## src/rtl/video_timing_gen.sv

```systemverilog
`default_nettype none
// video_timing_gen: raster counters, syncs, active-draw, new-frame pulse, frame count
// and a latency-matching delay line for sync/active-draw. Rev 1.0

module video_timing_gen #(
   parameter  int H_ACTIVE    = 1280,
   parameter  int H_FP        = 110,
   parameter  int H_SYNC      = 40,
   parameter  int H_BP        = 220,
   parameter  int V_ACTIVE    = 720,
   parameter  int V_FP        = 5,
   parameter  int V_SYNC      = 5,
   parameter  int V_BP        = 20,
   parameter  int HS_POL      = 1,
   parameter  int VS_POL      = 1,
   parameter  int FRAME_WRAP  = 60,
   parameter  int SCALE_SHIFT = 0,
   parameter  int ALIGN_DELAY = 0,
   localparam int H_TOTAL     = H_ACTIVE + H_FP + H_SYNC + H_BP,
   localparam int V_TOTAL     = V_ACTIVE + V_FP + V_SYNC + V_BP,
   localparam int HW          = $clog2(H_TOTAL),
   localparam int VW          = $clog2(V_TOTAL),
   localparam int FW          = $clog2(FRAME_WRAP)
) (
   input  logic          clk_pixel_in,
   input  logic          rst_in,
   output logic [HW-1:0] hcount_out,
   output logic [VW-1:0] vcount_out,
   output logic [HW-1:0] x_out,
   output logic [VW-1:0] y_out,
   output logic          hs_out,
   output logic          vs_out,
   output logic          ad_out,
   output logic          nf_out,
   output logic [FW-1:0] fc_out,
   output logic          hs_d_out,
   output logic          vs_d_out,
   output logic          ad_d_out
);

   localparam logic [HW-1:0] c_H_LAST   = HW'(H_TOTAL - 1);
   localparam logic [VW-1:0] c_V_LAST   = VW'(V_TOTAL - 1);
   localparam logic [HW-1:0] c_H_ACT    = HW'(H_ACTIVE);
   localparam logic [VW-1:0] c_V_ACT    = VW'(V_ACTIVE);
   localparam logic [HW-1:0] c_HS_START = HW'(H_ACTIVE + H_FP);
   localparam logic [HW-1:0] c_HS_END   = HW'(H_ACTIVE + H_FP + H_SYNC);
   localparam logic [VW-1:0] c_VS_START = VW'(V_ACTIVE + V_FP);
   localparam logic [VW-1:0] c_VS_END   = VW'(V_ACTIVE + V_FP + V_SYNC);
   localparam logic [FW-1:0] c_FC_LAST  = FW'(FRAME_WRAP - 1);
   localparam logic          c_HS_ON    = (HS_POL != 0);
   localparam logic          c_VS_ON    = (VS_POL != 0);

   if (H_ACTIVE < 1 || H_FP < 1 || H_SYNC < 1 || H_BP < 1 ||
       V_ACTIVE < 1 || V_FP < 1 || V_SYNC < 1 || V_BP < 1 ||
       (HS_POL != 0 && HS_POL != 1) || (VS_POL != 0 && VS_POL != 1) ||
       FRAME_WRAP < 2 || SCALE_SHIFT < 0 || SCALE_SHIFT > 4 ||
       ALIGN_DELAY < 0 || ALIGN_DELAY > 15) begin : g_param_err
      $error("video_timing_gen: parameter out of range");
   end

   logic [HW-1:0] hcount_q, hcount_d, x_q, x_d;
   logic [VW-1:0] vcount_q, vcount_d, y_q, y_d;
   logic [FW-1:0] fc_q, fc_d;
   logic          hs_q, hs_d, vs_q, vs_d, ad_q, ad_d, nf_q, nf_d;

   // Flags are decoded from the next position so they stay aligned with the counters.
   always_comb begin
      hcount_d = (hcount_q == c_H_LAST) ? '0 : hcount_q + HW'(1);
      vcount_d = vcount_q;
      if (hcount_q == c_H_LAST)
         vcount_d = (vcount_q == c_V_LAST) ? '0 : vcount_q + VW'(1);
      x_d  = hcount_d >> SCALE_SHIFT;
      y_d  = vcount_d >> SCALE_SHIFT;
      hs_d = (hcount_d >= c_HS_START && hcount_d < c_HS_END) ? c_HS_ON : ~c_HS_ON;
      vs_d = (vcount_d >= c_VS_START && vcount_d < c_VS_END) ? c_VS_ON : ~c_VS_ON;
      ad_d = (hcount_d < c_H_ACT) && (vcount_d < c_V_ACT);
      nf_d = (hcount_d == '0) && (vcount_d == c_V_ACT);
      fc_d = fc_q;
      if (nf_d)
         fc_d = (fc_q == c_FC_LAST) ? '0 : fc_q + FW'(1);
   end

   always_ff @(posedge clk_pixel_in) begin
      if (!rst_in) begin
         hcount_q <= c_H_LAST;
         vcount_q <= c_V_LAST;
         x_q      <= c_H_LAST >> SCALE_SHIFT;
         y_q      <= c_V_LAST >> SCALE_SHIFT;
         hs_q     <= ~c_HS_ON;
         vs_q     <= ~c_VS_ON;
         ad_q     <= 1'b0;
         nf_q     <= 1'b0;
         fc_q     <= '0;
      end else begin
         hcount_q <= hcount_d;
         vcount_q <= vcount_d;
         x_q      <= x_d;
         y_q      <= y_d;
         hs_q     <= hs_d;
         vs_q     <= vs_d;
         ad_q     <= ad_d;
         nf_q     <= nf_d;
         fc_q     <= fc_d;
      end
   end

   assign hcount_out = hcount_q;
   assign vcount_out = vcount_q;
   assign x_out      = x_q;
   assign y_out      = y_q;
   assign hs_out     = hs_q;
   assign vs_out     = vs_q;
   assign ad_out     = ad_q;
   assign nf_out     = nf_q;
   assign fc_out     = fc_q;

   if (ALIGN_DELAY == 0) begin : g_no_delay
      assign hs_d_out = hs_q;
      assign vs_d_out = vs_q;
      assign ad_d_out = ad_q;
   end else begin : g_delay
      logic [2:0] dly_q [ALIGN_DELAY];

      always_ff @(posedge clk_pixel_in) begin
         if (!rst_in) begin
            for (int i = 0; i < ALIGN_DELAY; i++)
               dly_q[i] <= {~c_HS_ON, ~c_VS_ON, 1'b0};
         end else begin
            dly_q[0] <= {hs_q, vs_q, ad_q};
            for (int i = 1; i < ALIGN_DELAY; i++)
               dly_q[i] <= dly_q[i-1];
         end
      end

      assign {hs_d_out, vs_d_out, ad_d_out} = dly_q[ALIGN_DELAY-1];
   end

endmodule

`default_nettype wire
```

## config.mk

```make
export PLATFORM = ihp-sg13g2
export DESIGN_NAME = video_timing_gen
export DESIGN_NICKNAME = d
export VERILOG_FILES = /design/src/rtl/video_timing_gen.sv
export SDC_FILE = /design/constraint.sdc
export NUM_CORES = 1
export LEC_CHECK = 0
export CORE_ASPECT_RATIO = 0.7
export CORE_MARGIN = 22
export CORE_UTILIZATION = 43
export DETAILED_ROUTE_END_ITERATION = 10
export DONT_BUFFER_PORTS = 1
export GPL_TIMING_DRIVEN = 0
export PLACE_DENSITY_LB_ADDON = 0.12
export REMOVE_ABC_BUFFERS = 1
export SETUP_SLACK_MARGIN = 0.02
export SLEW_MARGIN = 20
export SYNTH_ARGS = -nofsm -noshare
export SYNTH_HDL_FRONTEND = slang
export SYNTH_SLANG_ARGS = --single-unit
export TNS_END_PERCENT = 1
```

## constraint.sdc

```tcl
create_clock -name clk_pixel_in -period 1.5 [get_ports clk_pixel_in]
set_clock_uncertainty 0.05 [all_clocks]
set_input_delay 0.075 -clock clk_pixel_in [delete_from_list [all_inputs] [get_ports clk_pixel_in]]
set_output_delay 0.075 -clock clk_pixel_in [all_outputs]
set_load 0.01 [all_outputs]
```

### After elaboration in Yosys (flattened, before gate mapping)

Index checks and enable logic that the tools add are counted.

| storage, ports and cells | value |
|---|---|
| output and inout bits | 55 |
| word-level logic and storage cells | 31 |
| flip-flop bits (word level) | 31 |
| input port bits | 2 |

| cells by class | value |
|---|---|
| order comparisons | 6 |
| reduce and logical (&&, ||, !) cells | 5 |
| add/subtract/negate cells | 3 |
| equality and inequality tests | 4 |
| multiplexer cells | 6 |

Operators with widths:

| cell | number |
|---|---|
| $lt A11 B11 Y1 const B | 2 |
| $eq A10 B10 Y1 const B | 2 |
| $lt A10 B10 Y1 const B | 2 |
| $mux W10 | 2 |
| $add A11 B1 Y11 const B | 1 |
| $eq A11 B11 Y1 const B | 1 |
| $ge A11 B11 Y1 const B | 1 |
| $logic_not A11 Y1 | 1 |
| $mux W11 | 1 |
| $add A10 B1 Y10 const B | 1 |
| $ge A10 B10 Y1 const B | 1 |
| $add A6 B1 Y6 const B | 1 |
| $eq A6 B6 Y1 const B | 1 |
| $mux W6 | 1 |
| $logic_and A1 B1 Y1 | 4 |
| $mux W1 | 2 |

### Longest topological paths before layout

| logic depth | value |
|---|---|
| word-level depth | 6 |
| mapped depth | 9 |

### Worst setup path after synthesis

Ideal clock, no wire load.

| timing | value |
|---|---|
| kind | reg-to-reg |
| from | register, netlist name x_out[4] |
| to | register fc_q[1] (netlist: fc_out[1]) |
| slack | -71 ps |
| library setup time | 118 ps |
| arrival time | 1404 ps |
| stages on the path, launching flop included | 9 |
| required time | 1332 ps |
| buffers on the path | 1 |
| path through | dfrbpq_1 nand2_1 nor4_2 and2_1 buf_8 nand4_1 a221oi_1 nand4_1 mux2_1 |

RTL lines:

| what | line | source |
|---|---|---|
| end signal: assignment | 93 | `fc_q <= '0;` |
| end signal: assignment | 103 | `fc_q <= fc_d;` |
| end: declaration | 63 | `logic [FW-1:0] fc_q, fc_d;` |

==> impl_metrics.yaml <==
floorplanning:
  dieArea_um2: 19200
  initial_core_util: 0.448
  num_rows: 20
  taps: 0
  die-height_um: 123
  ios: 57
  coreArea_um2: 8490
  die_width_um: 156
placement:
  place_area_um2: 3810
  placedCellCount: 269
  gp_congestion: 0.505
  hpwl_um: 5960
  pre_cts_ws_ns: -0.597
  io_buffers: 0
detailed_routing:
  drt_iter0_markers: 96
  route.vias.total: 2015
  postRouteAntennaNets: 0
  finalWirelength_um: 8790
  via_per_inst: 6.20
  drc_errors: 0
  drtPass1Iterations: 4
  drt-wirelength-per-cell_um: 27.1
worst_setup_path:
  critPathLaunchType: "flop"
  crit_fanout: 9
  path_class: "flop to flop"
  worstSetupEndpointType: "flop"
  worstPathRequired_ns: 1.54
  arrival_ns: 1.80
global_routing:
  grt_pass1_wl_um: 13300
  grt_max_degree: 15
  grt_util_all_layers: 0.0627
  gr-total-overflow: 0
  grt_pass1_vias: 1989
  antenna_found_initial: 0
synth:
  synth-simple-area-share: 0.302
  avgSynthCellArea_um2: 14.6
  synth_comb_area_leader: "simple AND/OR/NAND/NOR gates"
  ys_ff_latch: 31
  synthXorXnorAreaFrac: 0.0458
  yosysUniqueCellTypes: 37
  synthMuxAreaShare: 0.00953
  yosysSeqAreaShare: 0.399
  syn-instance-count: 261
  ys_warn_count: 1
  synth_ff_type: "dfrbpq_1"
  synth_area_um2: 3810
  synth-compound-area-share: 0.145
min_path:
  hold_path_class: "flop to flop"
timing:
  fin_crit_sh: 1.17
  rsz0062_at_grt: "yes"
  min_period_ns: 1.75
  tightestPinTransition_ns: 0.268
  slew-limit-headroom: 0.893
  hold_viol_final: 0
  setup_viol: 9
  max_clock_freq_mhz: 570
  finalMaxSlewViolations: 0
  hold_ws_ns: 0.323
  drv_fanout: 0
  worst_slack_ns: -0.254
finish:
  area_growth_pct: 21.1
  antenna_cells: 0
  layout.cells.most_common: "buf_1"
  final_area_um2: 4610
  layout_common_cells: "buf_1 (34), tiehi (31), o21ai_1 (21)"
  fin_nets: 328
  drive_gt1_frac: 0.206
  stdcell_count: 325
clock_tree:
  cts_tree: "done"
  clk_pin_slew_ns: 0.05
  clk_latency_ns: 0.23
  root_buffer: "buf_4"
  cts_buffers: 9
  htreeDepth: 3
  clk_path_buf_depth: 2
  cts_sinks: 31
pwr:
  pwr-share-seq: 0.418
  clockPowerShare: 0.109
  swShare: 0.370
  power_density_nw_per_um2: 852
  p_int_uw: 2480
  p_leak_uw: 0.264
  p_sw_uw: 1450
  max-vdd-ir-drop_uv: 12300
  power.total_uw: 3930
  comb_power_share: 0.473
status:
  status: "finished with violations"
  violations: "negative setup slack"
run:
  cap_violations: 0
-- cells by family after synthesis --
logic type | count (synthesis)
AOI/OAI and AO/OA | 54
xor gates and xnor gates | 12
buffers and inverters | 46
DFF | 31
muxes | 2
other | 1
and+or+nand+nor | 115
-- through the flow --
step,setup TNS (ns),util
after global routing,-2.99,0.543
after floorplan,-1.07,-
final,-1.85,0.543
after CTS,-1.68,0.527
after global placement,-7.20,0.439
after detailed placement,-5.64,0.448
-- per-layer routing --
metal,vias up,routed length [um],track usage
Metal1,1024,-,-
Metal2,925,4210,0.136
Metal3,66,4320,0.116
Metal4,0,263,0.000468
Metal5,-,0,0
-- power by group through the flow --
stage          combinational, uW  clock, uW  sequential [uW]
6_report                    1860        427             1640
3_5_place_dp                1230          0             1640
5_1_grt                     2020        468             1680
2_1_floorplan                921          0             1580
3_3_place_gp                1150          0             1670
4_1_cts                     1690        439             1650
-- worst max-delay path, cell delays in order, from the launching register on --
cell	delay (ns)
dfrbpq_2	0.28
nand4_1	0.19
buf_1	0.11
or3_1	0.16
or3_2	0.18
buf_1	0.09
a21oi_2	0.14
nand3_1	0.16
or3_1	0.18
a21oi_2	0.08
-- registers in the layout, indices dropped and copies added, names as in the netlist --
register  cells
x_out        11
ad_d_out      1
hs_d_out      1
fc_out        6
nf_out        1
vs_d_out      1
y_out        10
-- synth_stat cells (8+ instances only) --
cell type / instances / area (um2)
dfrbpq_1: 31 / 1520
buf_1: 28 / 203
o21ai_1: 21 / 191
a21oi_1: 17 / 154
nand2_1: 15 / 109
nor3_1: 14 / 127
inv_1: 13 / 70.8
and2_1: 12 / 109
nand3_1: 12 / 109
nor2_1: 12 / 87.1
nand4_1: 9 / 98.0
xnor2_1: 8 / 116
-- repair_timing --
| item | 4_1_cts | 5_1_grt |
|---|---|---|
| setup buffers | 34 | 8 |
| endpoints found under the hold margin | 16 | 1 |
| setup endpoints to repair | 19 | 14 |
| hold buffers | 2 | 1 |
| gates resized for setup | 46 | 8 |
| pin swaps | 25 | 15 |
-- worst paths after layout --
path	start	end	slack, ns	depth (start not counted)
max	x_out[9]	fc_out[4]	-0.25	9
max reg2reg	x_out[9]	fc_out[4]	-0.25	9
min reg2reg	fc_out[3]	fc_out[3]	0.32	2
min	fc_out[3]	fc_out[3]	0.32	2
-- cell type report --
| cell class | instances | area, um2 |
|---|---|---|
| Clock buffer | 9 | 131 |
| Clock inverter | 1 | 5.44 |
| Fill cell | 502 | 3880 |
| Inverter | 13 | 70.8 |
| Multi-Input combinational cell | 183 | 1970 |
| Sequential cell | 31 | 1550 |
| Tie cell | 31 | 225 |
| Timing Repair Buffer | 57 | 660 |
No activity file was read; power rests on OpenSTA's default activity.
